<file path="src/rtl/led_mm_arbiter.sv">
// Two-master round-robin arbiter in front of the LED blinker Avalon-MM slave.
// One transaction in flight; reads complete on readdatavalid or on a timeout.
module led_mm_arbiter #(
    parameter int                ADDR_W      = 32,
    parameter int                DATA_W      = 32,
    parameter int                TIMEOUT_CYC = 16,
    parameter logic [DATA_W-1:0] ERR_DATA    = 32'hDEAD_BEEF
) (
    input  logic                clk,
    input  logic                rst,
    input  logic [2*ADDR_W-1:0] m_address,
    input  logic [1:0]          m_read,
    input  logic [1:0]          m_write,
    input  logic [2*DATA_W-1:0] m_writedata,
    output logic [1:0]          m_waitrequest,
    output logic [2*DATA_W-1:0] m_readdata,
    output logic [1:0]          m_readdatavalid,
    output logic [ADDR_W-1:0]   s_address,
    output logic                s_read,
    output logic                s_write,
    output logic [DATA_W-1:0]   s_writedata,
    input  logic                s_waitrequest,
    input  logic [DATA_W-1:0]   s_readdata,
    input  logic                s_readdatavalid,
    output logic                busy,
    output logic                timeout_err
);

    localparam int CNT_W = $clog2(TIMEOUT_CYC);
    localparam logic [CNT_W-1:0] CNT_LAST = CNT_W'(TIMEOUT_CYC - 1);

    localparam logic [1:0] S_IDLE   = 2'd0;
    localparam logic [1:0] S_ISSUE  = 2'd1;
    localparam logic [1:0] S_RDWAIT = 2'd2;

    logic [1:0]          state_q, state_d;
    logic                grant_q, grant_d;
    logic                last_q, last_d;
    logic [CNT_W-1:0]    cnt_q, cnt_d;
    logic [2*DATA_W-1:0] rdata_q, rdata_d;
    logic [1:0]          rdv_q, rdv_d;
    logic                terr_q, terr_d;

    logic [1:0] req;
    logic       g_wr, g_rd, issue, fin_ok, fin_err;

    // Write wins when a master raises both commands.
    assign req   = m_read | m_write;
    assign g_wr  = m_write[grant_q];
    assign g_rd  = m_read[grant_q] & ~g_wr;
    assign issue = (state_q == S_ISSUE);

    assign s_address   = grant_q ? m_address[ADDR_W +: ADDR_W] : m_address[0 +: ADDR_W];
    assign s_writedata = grant_q ? m_writedata[DATA_W +: DATA_W] : m_writedata[0 +: DATA_W];
    assign s_read      = issue & g_rd;
    assign s_write     = issue & g_wr;
    assign busy        = (state_q != S_IDLE);

    assign m_readdata      = rdata_q;
    assign m_readdatavalid = rdv_q;
    assign timeout_err     = terr_q;

    always_comb begin
        m_waitrequest = 2'b11;
        if (issue) m_waitrequest[grant_q] = s_waitrequest;
    end

    always_comb begin
        state_d = state_q;
        grant_d = grant_q;
        last_d  = last_q;
        cnt_d   = cnt_q;
        rdata_d = rdata_q;
        rdv_d   = 2'b00;
        terr_d  = 1'b0;
        fin_ok  = 1'b0;
        fin_err = 1'b0;
        case (state_q)
            S_IDLE: begin
                if (|req) begin
                    grant_d = (req == 2'b11) ? ~last_q : req[1];
                    state_d = S_ISSUE;
                end
            end
            S_ISSUE: begin
                cnt_d = '0;
                if (!s_waitrequest && g_wr) begin
                    last_d  = grant_q;
                    state_d = S_IDLE;
                end else if (!s_waitrequest && g_rd) begin
                    state_d = S_RDWAIT;
                    fin_ok  = s_readdatavalid;
                end else if (!g_wr && !g_rd) begin
                    // Request withdrawn mid-transfer: park in RD_WAIT so the timeout recovers.
                    state_d = S_RDWAIT;
                end
            end
            S_RDWAIT: begin
                cnt_d = cnt_q + 1'b1;
                if (s_readdatavalid)        fin_ok  = 1'b1;
                else if (cnt_q == CNT_LAST) fin_err = 1'b1;
            end
            default: state_d = S_IDLE;
        endcase
        if (fin_ok || fin_err) begin
            state_d        = S_IDLE;
            last_d         = grant_q;
            rdv_d[grant_q] = 1'b1;
            terr_d         = fin_err;
            if (grant_q) rdata_d[DATA_W +: DATA_W] = fin_err ? ERR_DATA : s_readdata;
            else         rdata_d[0 +: DATA_W]      = fin_err ? ERR_DATA : s_readdata;
        end
    end

    always_ff @(posedge clk or negedge rst) begin
        if (!rst) begin
            state_q <= S_IDLE;
            grant_q <= 1'b0;
            last_q  <= 1'b1;
            cnt_q   <= '0;
            rdata_q <= '0;
            rdv_q   <= 2'b00;
            terr_q  <= 1'b0;
        end else begin
            state_q <= state_d;
            grant_q <= grant_d;
            last_q  <= last_d;
            cnt_q   <= cnt_d;
            rdata_q <= rdata_d;
            rdv_q   <= rdv_d;
            terr_q  <= terr_d;
        end
    end

endmodule

</file>
<file path="config.mk">
export PLATFORM = ihp-sg13g2
export DESIGN_NAME = led_mm_arbiter
export DESIGN_NICKNAME = d
export VERILOG_FILES = /design/src/rtl/led_mm_arbiter.sv
export SDC_FILE = /design/constraint.sdc
export NUM_CORES = 1
export LEC_CHECK = 0
export ABC_CLOCK_PERIOD_IN_PS = 1700
export BUFFER_PORTS_ARGS = -buffer_cell sg13g2_buf_2
export CAP_MARGIN = 20
export CORE_MARGIN = 20
export CORE_UTILIZATION = 40
export CTS_CLUSTER_DIAMETER = 80
export CTS_CLUSTER_SIZE = 5
export DETAILED_ROUTE_END_ITERATION = 6
export HOLD_SLACK_MARGIN = 0.05
export PLACE_DENSITY_LB_ADDON = 0.2
export SLEW_MARGIN = 20
export SYNTH_ARGS = -nofsm -noshare
export SYNTH_HDL_FRONTEND = slang
export SYNTH_SLANG_ARGS = --single-unit
</file>
<file path="constraint.sdc">
create_clock -name clk -period 1.7 [get_ports clk]
set_input_delay 0.425 -clock clk [delete_from_list [all_inputs] [get_ports clk]]
set_output_delay 0.425 -clock clk [all_outputs]
set_load 0.02 [all_outputs]
</file>
<file path="ihp-sg13g2_excerpts/config.mk">
# Excerpt of ihp-sg13g2/config.mk
# The design's config.mk overrides what is set with ?=.
export DONT_USE_CELLS += \
sg13g2_lgcp_1 \
sg13g2_sighold \
sg13g2_slgcp_1 \
sg13g2_dfrbp_2
export IO_PLACER_V ?= Metal2
export IO_PLACER_H ?= Metal3
export CORE_MARGIN ?= 17.5
export PLACE_DENSITY ?= 0.65
export MIN_ROUTING_LAYER    ?= Metal2
export MAX_ROUTING_LAYER    ?= Metal5
</file>
<file path="ihp-sg13g2_excerpts/tech.lef">
# Excerpt of ihp-sg13g2/lef/sg13g2_tech.lef
LAYER Metal1
  TYPE ROUTING ;
  DIRECTION HORIZONTAL ;
  PITCH 0.42 ;
  WIDTH 0.16 ;
END Metal1
LAYER Metal2
  TYPE ROUTING ;
  DIRECTION VERTICAL ;
  PITCH 0.48 ;
  WIDTH 0.20 ;
END Metal2
LAYER Metal3
  TYPE ROUTING ;
  DIRECTION HORIZONTAL ;
  PITCH 0.42 ;
  WIDTH 0.20 ;
END Metal3
LAYER Metal4
  TYPE ROUTING ;
  DIRECTION VERTICAL ;
  PITCH 0.48 ;
  WIDTH 0.20 ;
END Metal4
LAYER Metal5
  TYPE ROUTING ;
  DIRECTION HORIZONTAL ;
  PITCH 0.42 ;
  WIDTH 0.20 ;
END Metal5
# Excerpt of ihp-sg13g2/lef/sg13g2_stdcell.lef
SITE CoreSite
  CLASS CORE ;
  SIZE 0.48 BY 3.78 ;
END CoreSite
</file>
<file path="ihp-sg13g2_excerpts/setRC.tcl">
# Excerpt of ihp-sg13g2/setRC.tcl
# kohm/um and pF/um, for estimates until the routed wires are extracted.
set_layer_rc -layer Metal2 -resistance 2.53519E-03 -capacitance 1.69121E-04
set_layer_rc -layer Metal3 -resistance 1.54329E-03 -capacitance 1.82832E-04
set_layer_rc -layer Metal4 -resistance 6.31424E-04 -capacitance 1.66454E-04
set_layer_rc -layer Metal5 -resistance 6.84051E-04 -capacitance 8.57431E-05
set_wire_rc -signal -resistance 2.07259E-03 -capacitance 1.73072E-04
set_wire_rc -clock -resistance 2.48603E-03 -capacitance 1.44812E-04
</file>
<file path="ihp-sg13g2_excerpts/cells.lib">
/* An excerpt, not the whole library; the values are those that the flow read. Cells: for some kinds
   of gate, the type with the most instances after synthesis of run 1. It also covers part of the
   worst setup path after layout of run 1. Delay tables are given for some arcs of that path, cut to
   the rows and columns near its slews and loads. Of an arc's conditions, only those that set its
   delay on the path are kept. Further tables are examples, with their first few index points only.
   Everything else is left out. */
/* ihp-sg13g2/lib/sg13g2_stdcell_typ_1p20V_25C.lib */
library (sg13g2_stdcell_typ_1p20V_25C) {
  delay_model : table_lookup;
  capacitive_load_unit (1,pf);
  leakage_power_unit : "1pW";
  time_unit : "1ns";
  voltage_unit : "1V";
  nom_temperature : 25;
  nom_voltage : 1.2;
  operating_conditions (sg13g2_stdcell_typ_1p20V_25C) {
    process : 1;
    temperature : 25;
    voltage : 1.2;
  }
  power_lut_template (POWER_7x7ds1) {
    variable_1 : input_transition_time;
    variable_2 : total_output_net_capacitance;
  }
  lu_table_template (TIMING_DELAY_7x7ds1) {
    variable_1 : input_net_transition;
    variable_2 : total_output_net_capacitance;
  }
  power_lut_template (passive_POWER_7x1ds1) {
    variable_1 : input_transition_time;
  }
  cell (sg13g2_a22oi_1) {
    area : 10.8486;
    cell_leakage_power : 138.865;
    pin (Y) {
      direction : "output";
      function : "!((A1*A2)+(B1*B2))";
    }
    pin (A1) {
      direction : "input";
      capacitance : 0.00310361;
    }
    pin (A2) {
      direction : "input";
      capacitance : 0.00309569;
    }
    pin (B1) {
      direction : "input";
      capacitance : 0.00303787;
    }
    pin (B2) {
      direction : "input";
      capacitance : 0.00301539;
    }
  }
  cell (sg13g2_buf_2) {
    area : 9.072;
    pin (X) {
      direction : "output";
      function : "A";
      timing () {
        related_pin : "A";
        timing_sense : positive_unate;
        timing_type : combinational;
        cell_fall (TIMING_DELAY_7x7ds1) {
          index_1 ("0.0186, 0.0966");
          index_2 ("0.001, 0.0468, 0.078");
          values ( \
            "0.0610477, 0.122568, 0.157706", \
            "0.0973287, 0.160149, 0.195372" \
          );
        }
      }
    }
    pin (A) {
      direction : "input";
      capacitance : 0.00261926;
    }
  }
  cell (sg13g2_buf_4) {
    area : 14.5152;
    pin (X) {
      direction : "output";
      function : "A";
      timing () {
        related_pin : "A";
        timing_sense : positive_unate;
        timing_type : combinational;
        cell_rise (TIMING_DELAY_7x7ds1) {
          index_1 ("0.0186, 0.0966");
          index_2 ("0.001, 0.0936, 0.156");
          values ( \
            "0.0708627, 0.146472, 0.190494", \
            "0.112562, 0.189354, 0.233147" \
          );
        }
      }
    }
    pin (A) {
      direction : "input";
      capacitance : 0.00370215;
    }
  }
  cell (sg13g2_dfrbpq_1) {
    area : 48.9888;
    cell_leakage_power : 510.516;
    pin (Q) {
      direction : "output";
      function : "IQ";
    }
    pin (CLK) {
      direction : "input";
      capacitance : 0.00276968;
      internal_power () {
        rise_power (passive_POWER_7x1ds1) {
          index_1 ("0.0186, 0.0966, 0.174");
          values ( \
            "0.0110468, 0.0106605, 0.0106869" \
          );
        }
      }
    }
    pin (D) {
      direction : "input";
      capacitance : 0.00141962;
    }
    pin (RESET_B) {
      direction : "input";
      capacitance : 0.00508666;
    }
    ff (IQ,IQN) {
      clear : "RESET_B'";
      clocked_on : "CLK";
      next_state : "D";
    }
  }
  cell (sg13g2_dfrbpq_2) {
    area : 50.8032;
    pin (Q) {
      direction : "output";
      function : "IQ";
      timing () {
        related_pin : "CLK";
        timing_sense : non_unate;
        timing_type : rising_edge;
        cell_rise (TIMING_DELAY_7x7ds1) {
          index_1 ("0.0186, 0.0966, 0.174");
          index_2 ("0.001, 0.0468, 0.078");
          values ( \
            "0.167479, 0.239245, 0.282804", \
            "0.205028, 0.276785, 0.320311", \
            "0.230715, 0.302456, 0.345941" \
          );
        }
      }
    }
    pin (CLK) {
      direction : "input";
      capacitance : 0.00277906;
    }
    pin (D) {
      direction : "input";
      capacitance : 0.00142328;
    }
    pin (RESET_B) {
      direction : "input";
      capacitance : 0.00513072;
    }
    ff (IQ,IQN) {
      clear : "RESET_B'";
      clocked_on : "CLK";
      next_state : "D";
    }
  }
  cell (sg13g2_inv_1) {
    area : 5.4432;
    cell_leakage_power : 63.0032;
    pin (Y) {
      direction : "output";
      function : "!(A)";
    }
    pin (A) {
      direction : "input";
      capacitance : 0.00286745;
    }
  }
  cell (sg13g2_mux2_1) {
    area : 18.144;
    cell_leakage_power : 246.339;
    pin (X) {
      direction : "output";
      function : "(!S*A0)+(S*A1)";
      timing () {
        related_pin : "S";
        timing_sense : negative_unate;
        timing_type : combinational;
        when : "(A0 * !A1)";
        cell_fall (TIMING_DELAY_7x7ds1) {
          index_1 ("0.0186, 0.0966");
          index_2 ("0.001, 0.0234");
          values ( \
            "0.138607, 0.204684", \
            "0.171992, 0.237997" \
          );
        }
      }
      internal_power () {
        related_pin : "S";
        rise_power (POWER_7x7ds1) {
          index_1 ("0.0186, 0.0966");
          index_2 ("0.001, 0.0234");
          values ( \
            "0.00907677, 0.00945737", \
            "0.00898543, 0.00934673" \
          );
        }
      }
    }
    pin (A0) {
      direction : "input";
      capacitance : 0.00278055;
    }
    pin (A1) {
      direction : "input";
      capacitance : 0.00288461;
    }
    pin (S) {
      direction : "input";
      capacitance : 0.00505031;
    }
  }
}
</file>
# ---- Use of the excerpt's cells after synthesis of run 1
# cell count area_um2
set synth_cells_by_type {}
lappend synth_cells_by_type {inv_1 96 522.5}
lappend synth_cells_by_type {dfrbpq_1 75 3674.2}
lappend synth_cells_by_type {mux2_1 65 1179.4}
lappend synth_cells_by_type {a22oi_1 52 564.1}
lappend synth_cells_by_type {buf_4 1 14.5}
lappend synth_cells_by_type {buf_2 1 9.1}
lappend synth_cells_by_type {{other types (24)} 125 1395.3}
lappend synth_cells_by_type {total 415 7359.1}

# ---- Slew, load and delay along the final worst setup path of run 1
# Extracted parasitics: loads include the wires, and delays are computed at the effective capacitance, not at the whole load.
dict set report layout_path_start {
  path_type {register to output}
  launch_clock_arrival_ns 0.3295
}
# cell arc edge_in_out wire_delay_in_ns input_slew_ns load_pF cell_delay_ns
set layout_path_arcs {}
lappend layout_path_arcs {dfrbpq_2 {CLK to Q} {rise to rise} 0.0000 0.0348 0.0293 0.2193}
lappend layout_path_arcs {buf_4 {A to X} {rise to rise} 0.0003 0.0704 0.0335 0.1252}
lappend layout_path_arcs {buf_4 {A to X} {rise to rise} 0.0005 0.0499 0.0503 0.1277}
lappend layout_path_arcs {buf_4 {A to X} {rise to rise} 0.0007 0.0653 0.0335 0.1224}
lappend layout_path_arcs {mux2_1 {S to X} {rise to fall} 0.0002 0.0497 0.0039 0.1604}
lappend layout_path_arcs {buf_2 {A to X} {fall to fall} 0.0000 0.0370 0.0284 0.1061}
dict set report layout_path_end {
  arrival_time_ns 1.1932
  required_time_ns 1.2750
  path_slack_ns 0.0818
}

==> results of run 1 <==
## registers in the layout, summed over array words and instances (netlist names)
name             count
cnt_q                4
grant_q              1
last_q               1
m_readdata          64
m_readdatavalid      2
state_q              2
timeout_err          1
## report_power, final
group	switching, mW	internal, mW
clock network	0.472	0.717
registers	0.272	3.35
logic	1.89	1.60
total	2.64	5.67
## synth_stat cells (all sizes together)
cell    count  area, sq um
a22oi      52        564.1
nand4       1        10.89
buf        25        424.6
or2         2        18.14
nand2      16        123.4
mux2       65         1179
inv        97        533.4
nor3        5        59.88
and4        1        14.52
a21o       16        203.2
o21ai       9        81.65
xor2        1        14.52
and2        3        27.22
nor2        8        61.69
nand2b      4        41.73
a21oi      24        223.2
nor2b       9        85.28
nand3       2        18.14
dfrbpq     75         3674
## cell families (layout without fill, tap and decap cells)
| family | after synthesis | in the layout | share of synthesized area |
|---|---|---|---|
| AOI/OAI and AO/OA | 101 | 101 | 0.1457 |
| xor gates and xnor gates | 1 | 1 | 0.001972 |
| muxes | 65 | 65 | 0.1603 |
| DFF | 75 | 75 | 0.4993 |
| and+or+nand+nor | 51 | 51 | 0.06262 |
| buffers and inverters | 122 | 475 | 0.1302 |
## through the flow
| stage | instances | power (mW) |
|---|---|---|
| floorplan | 415 | 5.730 |
| global placement | 746 | 7.060 |
| detailed placement | 746 | 7.127 |
| CTS | 768 | 8.335 |
| global route | 768 | 8.703 |
| finish | 768 | 8.309 |
## area by class of cell
type	instances	area (sq um)
Multi-Input combinational cell	218	2729
Fill cell	992	7330
Clock inverter	5	27.22
Inverter	97	533.4
Timing Repair Buffer	356	3221
Clock buffer	17	391.9
Sequential cell	75	3676
## per-layer routing
metal	track usage	share of wire
Metal2	0.2645	0.58
Metal3	0.1526	0.41
Metal4	0.001619	0.011
Metal5	0	0
## worst max-delay path, stage by stage (launching register included)
cell and delay (ns):
dfrbpq_2 0.22, buf_4 0.13, buf_4 0.13, buf_4 0.12, mux2_1 0.16, buf_2 0.11
## how the worst min path moves through the flow
stage	start	endpoint	slack, ns	cells past startpoint
CTS	s_readdatavalid	timeout_err	0.24	2
finish	s_readdatavalid	timeout_err	0.26	2
floorplan	last_q	last_q	0.30	2
global route	s_readdatavalid	timeout_err	0.23	2
global placement	m_readdata[6]	m_readdata[6]	0.29	2
detailed placement	m_readdata[60]	m_readdata[60]	0.29	2
==> impl_metrics.csv, run 1 <==
group,metric,value,unit
sta,rsz0062_at_grt,"no",
routing,firstDrtPassIters,4,
cts,tritoncts,"done",
cells_and_area,drive_gt1_frac,0.4557,
cells_and_area,layout-area-overhead-vs-synth,43.70,%
routing,route.detailed.drc,0,
floorplan,nWellTaps,0,
routing,wl_metal2,13.91,mm
cts,cts_inserted_buffers,17,
cts,postCtsResizedCells,2,
cts,htree_levels,4,
routing,wl_metal4,263,um
cells_and_area,final_util,0.5907,
sta,setup-tns-final,0,ns
sta,setup_ws,0.08184,ns
sta,finalSetupViolCount,0,
power,ir_drop,14630,uV
synthesis,ys_warn_count,1,
sta,fin_crit,1.618,ns
worst_setup_path,endpoint,"s_writedata[21]",
worst_setup_path,reg2reg_to,"m_readdata[37]",
placed_design,gp_congestion,0.6305,
grt,grt_pass1_vias,4414,
worst_setup_path,crit_path_end_kind,"output port",
synthesis,seq_area_frac_synth,0.4993,
sta,relSlewSlack,0.9022,
grt,antenna_found_initial,0,
synthesis,postSynthAreaPerCell,17.74,sq um
grt,grt-ovfl-total,0,
cells_and_area,layout_common_cells,"buf_2, inv_1, dfrbpq_1, mux2_1, a22oi_1",
worst_setup_path,worstPathRequired,1.27,ns
cells_and_area,stdcell_area,10580,sq um
placed_design,postPlaceCellArea,10140,sq um
synthesis,syn-num-nets,583,
cts,cts_setup_buffers,0,
synthesis,syn_area,7361,sq um
routing,wl_per_cell,31.49,um
grt,grt_start_max_net_pins,17,
floorplan,dieArea,30850,sq um
floorplan,io_pins,304,
cts,postCtsHoldBufs,0,
placed_design,dp_hpwl,21.01,mm
routing,via_per_inst,5.385,
worst_setup_path,path_class,"reg -> out",
sta,holdWs,0.2575,ns
power,power.density,785.5,nW/um^2
floorplan,core.rowCount,35,
sta,fin_crit_sh,0.9519,
sta,drv_slew,0,
power,leakage,531.1,nW
routing,antenna_left,0,
placed_design,dp_slack,0.09062,ns
routing,wl_metal3,10.01,mm
floorplan,die_y,175.7,um
routing,num_vias,4136,
floorplan,core,17910,sq um
worst_setup_path,cp_max_fo,8,
worst_setup_path,cp.arrival,1.19,ns
floorplan,start_util,0.4110,
cells_and_area,diodes,0,
floorplan,die_w,175.7,um
placed_design,io_buffers,303,
worst_setup_path,r2r_slack,0.30,ns
worst_setup_path,reg2regPathDepth,8,
routing,drt_iter0_drc,185,
routing,drt_wl_total,24.19,mm
cts,cts_max_path_buffers,2,
synthesis,ys_seq_elements,75,
outcome,failed_checks,"fanout limit",
cts,clk_pin_slew,0.03,ns
synthesis,synth_cells,415,
sta,worst_pin_slew,0.2453,ns
grt,grt_usage,0.1013,
synthesis,yosysUniqueCellTypes,30,
sta,hold_viol,0,
grt,grt_pass1_wl,34.25,mm
outcome,outcome,"complete, but fails checks",
cts,cts_sinks,75,
worst_setup_path,r2r_start,"grant_q",
hold_path,min_path_type,"in -> reg",
sta,timing.fmax,0.6180,GHz
worst_setup_path,crit_start,"grant_q",
sta,clock_skew,0.003540,ns
cts,clk_latency,0.33,ns
cts,cts-root-buf,"buf_4",
sta,drv_fanout,1,
cells_and_area,layout_commonest_cell,"buf_2",
worst_setup_path,critical_path.startpoint_type,"flip-flop",
run,max_cap_viol_count,0,
cells_and_area,fin_nets,933,
No activity file was read; power rests on OpenSTA's default activity.
==> inputs of run 2 (changes only) <==
--- a/config.mk
+++ b/config.mk
@@ -5,7 +5,7 @@
 export SDC_FILE = /design/constraint.sdc
 export NUM_CORES = 1
 export LEC_CHECK = 0
-export ABC_CLOCK_PERIOD_IN_PS = 1700
+export ABC_CLOCK_PERIOD_IN_PS = 1600
 export BUFFER_PORTS_ARGS = -buffer_cell sg13g2_buf_2
 export CAP_MARGIN = 20
 export CORE_MARGIN = 20
==> constraint.sdc (replaced) <==
create_clock -name clk -period 1.6 [get_ports clk]
set_input_delay 0.4 -clock clk [delete_from_list [all_inputs] [get_ports clk]]
set_output_delay 0.4 -clock clk [all_outputs]
set_load 0.02 [all_outputs]
==> run 2 against run 1 <==
Net effect: the run still ends with fanout limit unresolved; setup slack got worse by 0.0014 ns; first-iteration DRC count fell by 12%; non-clock buffer count rose by 1; via count barely moved; sequential share of layout area fell by 0.41 points; core utilization rose by 0.70 points; sequential power rose by 6.6%; clock skew rose by 0.00073 ns; final area rose by 1.2%; critical endpoint is now s_writedata[22].
==> impl_metrics.csv, run 2 (synthesized netlist as in run 1, its figures left out) <==
group,metric,value,unit
floorplan,core,17910,sq um
worst_setup_path,crit_path_end_kind,"output port",
cts,cts_sinks,75,
routing,antenna_left,0,
sta,holdWs,0.2251,ns
worst_setup_path,r2r_start,"state_q[0]",
floorplan,dieArea,30850,sq um
cts,cts-root-buf,"buf_4",
cells_and_area,drive_gt1_frac,0.4616,
worst_setup_path,r2r_slack,0.25,ns
worst_setup_path,cp_max_fo,8,
placed_design,dp_hpwl,20.97,mm
power,p_total,8.924,mW
grt,antenna_found_initial,0,
floorplan,die_y,175.7,um
outcome,outcome,"complete, but fails checks",
placed_design,post-place-cells,747,
routing,num_vias,4138,
placed_design,postPlaceCellArea,10200,sq um
sta,hold_viol,0,
sta,fin_crit,1.520,ns
routing,firstDrtPassIters,4,
cells_and_area,layout_common_cells,"buf_2, inv_1, dfrbpq_1, mux2_1, a22oi_1",
worst_setup_path,endpoint,"s_writedata[22]",
cts,htree_levels,4,
sta,setup_ws,0.08046,ns
routing,route.detailed.drc,0,
cts,clk_pin_slew,0.03,ns
worst_setup_path,crit_start,"grant_q",
cts,tritoncts,"done",
routing,drt_wl_total,24.15,mm
worst_setup_path,cp.arrival,1.12,ns
placed_design,io_buffers,303,
hold_path,min_path_type,"in -> reg",
cells_and_area,layout_commonest_cell,"buf_2",
floorplan,die_w,175.7,um
sta,fin_crit_sh,0.9497,
cts,clk_latency,0.33,ns
outcome,failed_checks,"fanout limit",
run,max_cap_viol_count,0,
worst_setup_path,path_class,"reg -> out",
worst_setup_path,worstPathRequired,1.20,ns
power,ir_drop,11800,uV
sta,timing.fmax,0.6581,GHz
cells_and_area,stdcell_area,10700,sq um
grt,grt_usage,0.1012,
grt,grt_start_max_net_pins,17,
worst_setup_path,reg2regPathDepth,7,
sta,drv_slew,0,
sta,finalSetupViolCount,0,
sta,relSlewSlack,0.9111,
grt,grt_pass1_wl,34.06,mm
cts,cts_setup_buffers,0,
cells_and_area,fill_cells,957,
cells_and_area,finalNonFillerCells,769,
floorplan,nWellTaps,0,
sta,rsz0062_at_grt,"yes",
cells_and_area,fin_nets,934,
worst_setup_path,cpMostUsedCell,"buf_8",
power,leakage,532.6,nW
cts,cts_inserted_buffers,17,
cells_and_area,largest_reg_flops,64,
floorplan,core.rowCount,35,
cells_and_area,layout-area-overhead-vs-synth,45.40,%
power,power.density,833.8,nW/um^2
worst_setup_path,crit_path_cell_trace,"buf_8, buf_8, buf_4, mux2_1, buf_2",
worst_setup_path,critical_path.startpoint_type,"flip-flop",
routing,drt_iter0_drc,162,
cells_and_area,final_util,0.5977,
worst_setup_path,cp_slowest_cell,"dfrbpq_2",
placed_design,gp_congestion,0.6314,
worst_setup_path,reg2reg_to,"m_readdata[45]",
sta,worst_pin_slew,0.2229,ns
floorplan,io_pins,304,
sta,clock_skew,0.004272,ns
cells_and_area,diodes,0,
worst_setup_path,cp_slowest_stage_delay,0.20,ns
sta,setup-tns-final,0,ns
grt,grt-ovfl-total,0,
sta,drv_fanout,1,
routing,wl_per_cell,31.41,um
cts,cts_max_path_buffers,2,
placed_design,dp_slack,0.03257,ns
floorplan,start_util,0.4110,
routing,via_per_inst,5.381,
grt,grt_pass1_vias,4405,
-- run 2: changes by cell type in the layout (fill, tap and decap cells not counted) --
cell,previous run,this run
buf_2,317,312
buf_4,5,9
buf_8,18,24
buf_1,33,29
-- run 2: what timing repair did --
item	CTS	global route
hold buffers	0	0
pin swaps	0	1
resized for setup	7	11
endpoints found under the setup margin	36	45
gates cloned	0	0
-- run 2: final cells by class --
cell class | instances | area, sq um | share of cell area
Sequential cell | 75 | 3676 | 0.3434
Timing Repair Buffer | 357 | 3346 | 0.3126
Multi-Input combinational cell | 218 | 2729 | 0.2550
Inverter | 97 | 533.4 | 0.04984
Clock buffer | 17 | 391.9 | 0.03662
Clock inverter | 5 | 27.22 | 0.002543
-- run 2: per-layer routing --
metal / global-route usage / vias to the layer above / wire length, um
Metal1: - / 2150 / -
Metal2: 0.2648 / 1961 / 13850
Metal3: 0.1534 / 27 / 10190
Metal4: 0 / 0 / 114
Metal5: 0 / - / 0
-- run 2: worst min path at each step --
| stage | depth (start not counted) | slack [ns] | start | end |
|---|---|---|---|---|
| after CTS | 2 | 0.22 | s_readdatavalid | timeout_err |
| after global placement | 2 | 0.29 | m_readdata[59] | m_readdata[59] |
| final | 2 | 0.23 | s_readdatavalid | timeout_err |
| after global routing | 2 | 0.19 | s_readdatavalid | timeout_err |
| after floorplan | 2 | 0.30 | last_q | last_q |
| after detailed placement | 2 | 0.29 | m_readdata[50] | m_readdata[50] |
-- run 2: report_power, final --
| group | switching (mW) | internal (mW) |
|---|---|---|
| clock | 0.501 | 0.762 |
| sequential | 0.298 | 3.56 |
| combinational | 2.01 | 1.79 |
-- run 2: critical path: cells and delay by family (launching register included) --
family / cells / cell delay [ns]
flip-flops: 1 / 0.20
buffers and inverters: 4 / 0.39
multiplexers: 1 / 0.18
==> inputs of run 3 (changes only) <==
--- a/config.mk
+++ b/config.mk
@@ -8,6 +8,7 @@
 export ABC_CLOCK_PERIOD_IN_PS = 1600
 export BUFFER_PORTS_ARGS = -buffer_cell sg13g2_buf_2
 export CAP_MARGIN = 20
+export CORE_ASPECT_RATIO = 1.1
 export CORE_MARGIN = 20
 export CORE_UTILIZATION = 40
 export CTS_CLUSTER_DIAMETER = 80
==> run 3 against run 2 <==
Net effect: the flow still finishes with violations (fanout limit); die area about the same; maximum frequency decreased by 0.27%; core utilization increased by 1.2 points; register-to-register slack got worse by 0.10 ns; cell count increased by 1.7%; largest power group unchanged; sequential cell count unchanged; sequential share of layout area about the same; hold slack got worse by 0.014 ns; setup slack got worse by 0.0041 ns; first-iteration DRC count increased by 56%; critical path depth unchanged.
==> impl_metrics.csv, run 3 (synthesized netlist as in run 1, its figures left out) <==
group,metric,value,unit
cells_and_area,largest_reg_flops,64,
cts,htree_levels,4,
sta,holdWs,0.2112,ns
worst_setup_path,cp_max_fo,8,
worst_setup_path,crit_path_end_kind,"output port",
power,p_total,8.892,mW
outcome,failed_checks,"fanout limit",
worst_setup_path,cp_slowest_stage_delay,0.20,ns
routing,antenna_left,0,
worst_setup_path,path_class,"reg -> out",
placed_design,io_buffers,303,
routing,wl_per_cell,30.83,um
cells_and_area,stdcell_area,10720,sq um
power,ir_drop,9543,uV
cells_and_area,layout_common_cells,"buf_2, inv_1, dfrbpq_1, mux2_1, a22oi_1",
cells_and_area,finalNonFillerCells,782,
placed_design,post-place-cells,755,
routing,drt_wl_total,24.11,mm
grt,grt_start_max_net_pins,17,
grt,grt_pass1_wl,33.76,mm
cells_and_area,final_util,0.6100,
worst_setup_path,crit_path_cell_trace,"buf_2, buf_4, buf_8, mux2_1, buf_2",
sta,finalSetupViolCount,0,
cells_and_area,layout_commonest_cell,"buf_2",
routing,wl_metal4,513,um
cts,clk_latency,0.34,ns
floorplan,core,17570,sq um
sta,hold_viol,0,
power,power.density,829.7,nW/um^2
sta,timing.fmax,0.6563,GHz
floorplan,die_w,169.3,um
placed_design,gp_congestion,0.6443,
placed_design,dp_hpwl,20.84,mm
floorplan,die_y,182.3,um
cts,clk_pin_slew,0.03,ns
sta,drv_fanout,1,
sta,fin_crit,1.524,ns
routing,wl_metal3,10.41,mm
sta,setup-tns-final,0,ns
grt,grt_usage,0.1012,
cts,cts_sinks,75,
cts,tritoncts,"done",
cts,postCtsHoldBufs,0,
placed_design,dp_slack,-0.05374,ns
worst_setup_path,worstPathRequired,1.20,ns
hold_path,min_path_type,"in -> reg",
cells_and_area,diodes,0,
routing,drt_iter0_drc,253,
routing,num_vias,4237,
grt,antenna_found_initial,0,
sta,fin_crit_sh,0.9523,
sta,worst_pin_slew,0.2424,ns
routing,wl_metal2,13.18,mm
cts,cts-root-buf,"buf_4",
grt,grt-ovfl-total,0,
floorplan,nWellTaps,0,
worst_setup_path,cpMostUsedCell,"buf_2",
sta,drv_slew,0,
cells_and_area,drive_gt1_frac,0.4501,
placed_design,postPlaceCellArea,10190,sq um
cells_and_area,layout-area-overhead-vs-synth,45.60,%
outcome,outcome,"complete, but fails checks",
cts,cts_inserted_buffers,17,
worst_setup_path,path_delay_family,"buffers and inverters",
floorplan,dieArea,30870,sq um
cells_and_area,fin_nets,947,
sta,clock_skew,0.004145,ns
worst_setup_path,critical_path.startpoint_type,"flip-flop",
floorplan,start_util,0.4189,
cts,cts_max_path_buffers,2,
sta,relSlewSlack,0.9033,
power,leakage,509.4,nW
routing,firstDrtPassIters,4,
worst_setup_path,cp_slowest_cell,"dfrbpq_2",
sta,setup_ws,0.07633,ns
routing,via_per_inst,5.418,
floorplan,core.rowCount,36,
run,max_cap_viol_count,0,
floorplan,io_pins,304,
routing,route.detailed.drc,0,
worst_setup_path,crit_buf_inv,4,
grt,grt_pass1_vias,4334,
worst_setup_path,cp.arrival,1.12,ns
==> run 3: final cells by class <==
| cell class | count | area [sq um] |
|---|---|---|
| Multi-Input combinational cell | 218 | 2729 |
| Timing Repair Buffer | 370 | 3358 |
| Fill cell | 932 | 6853 |
| Clock buffer | 17 | 391.9 |
| Sequential cell | 75 | 3678 |
| Clock inverter | 5 | 27.22 |
| Inverter | 97 | 533.4 |
==> run 3: worst paths after layout <==
path	from	to	slack [ns]	cells after the start
max	grant_q	s_address[31]	0.08	5
min	s_readdatavalid	timeout_err	0.21	2
max reg2reg	grant_q	m_readdata[5]	0.15	8
min reg2reg	m_readdata[9]	m_readdata[9]	0.30	2
max in group asynchronous	rst	m_readdata[26]	0.71	3
min in group asynchronous	rst	timeout_err	0.34	1
==> run 3: where the power goes <==
part / total (mW) / switching, mW / internal, mW
Clock: 1.26 / 0.495 / 0.763
Sequential: 3.86 / 0.295 / 3.56
Combinational: 3.77 / 2.02 / 1.76
Total: 8.89 / 2.81 / 6.08
==> run 3: timing repair <==
item	4_1_cts	5_1_grt
pin swaps	0	2
setup buffers	1	4
resized for setup	5	9
setup endpoints to repair	57	52
==> run 3: worst reg2reg max path, stage by stage, from the launching register on <==
cell and delay, ns:
dfrbpq_2 0.20, buf_1 0.17, inv_4 0.10, mux2_1 0.18, a21oi_2 0.09, nor3_2 0.09
buf_1 0.19, buf_1 0.21, a22oi_1 0.09
==> run 3: per-layer routing <==
| metal | GRT usage | vias to the layer above | share of wire |
|---|---|---|---|
| Metal1 | - | 2165 | - |
| Metal5 | 0 | - | 0.00017 |
| Metal4 | 0 | 2 | 0.021 |
| Metal2 | 0.2640 | 1991 | 0.55 |
| Metal3 | 0.1534 | 79 | 0.43 |
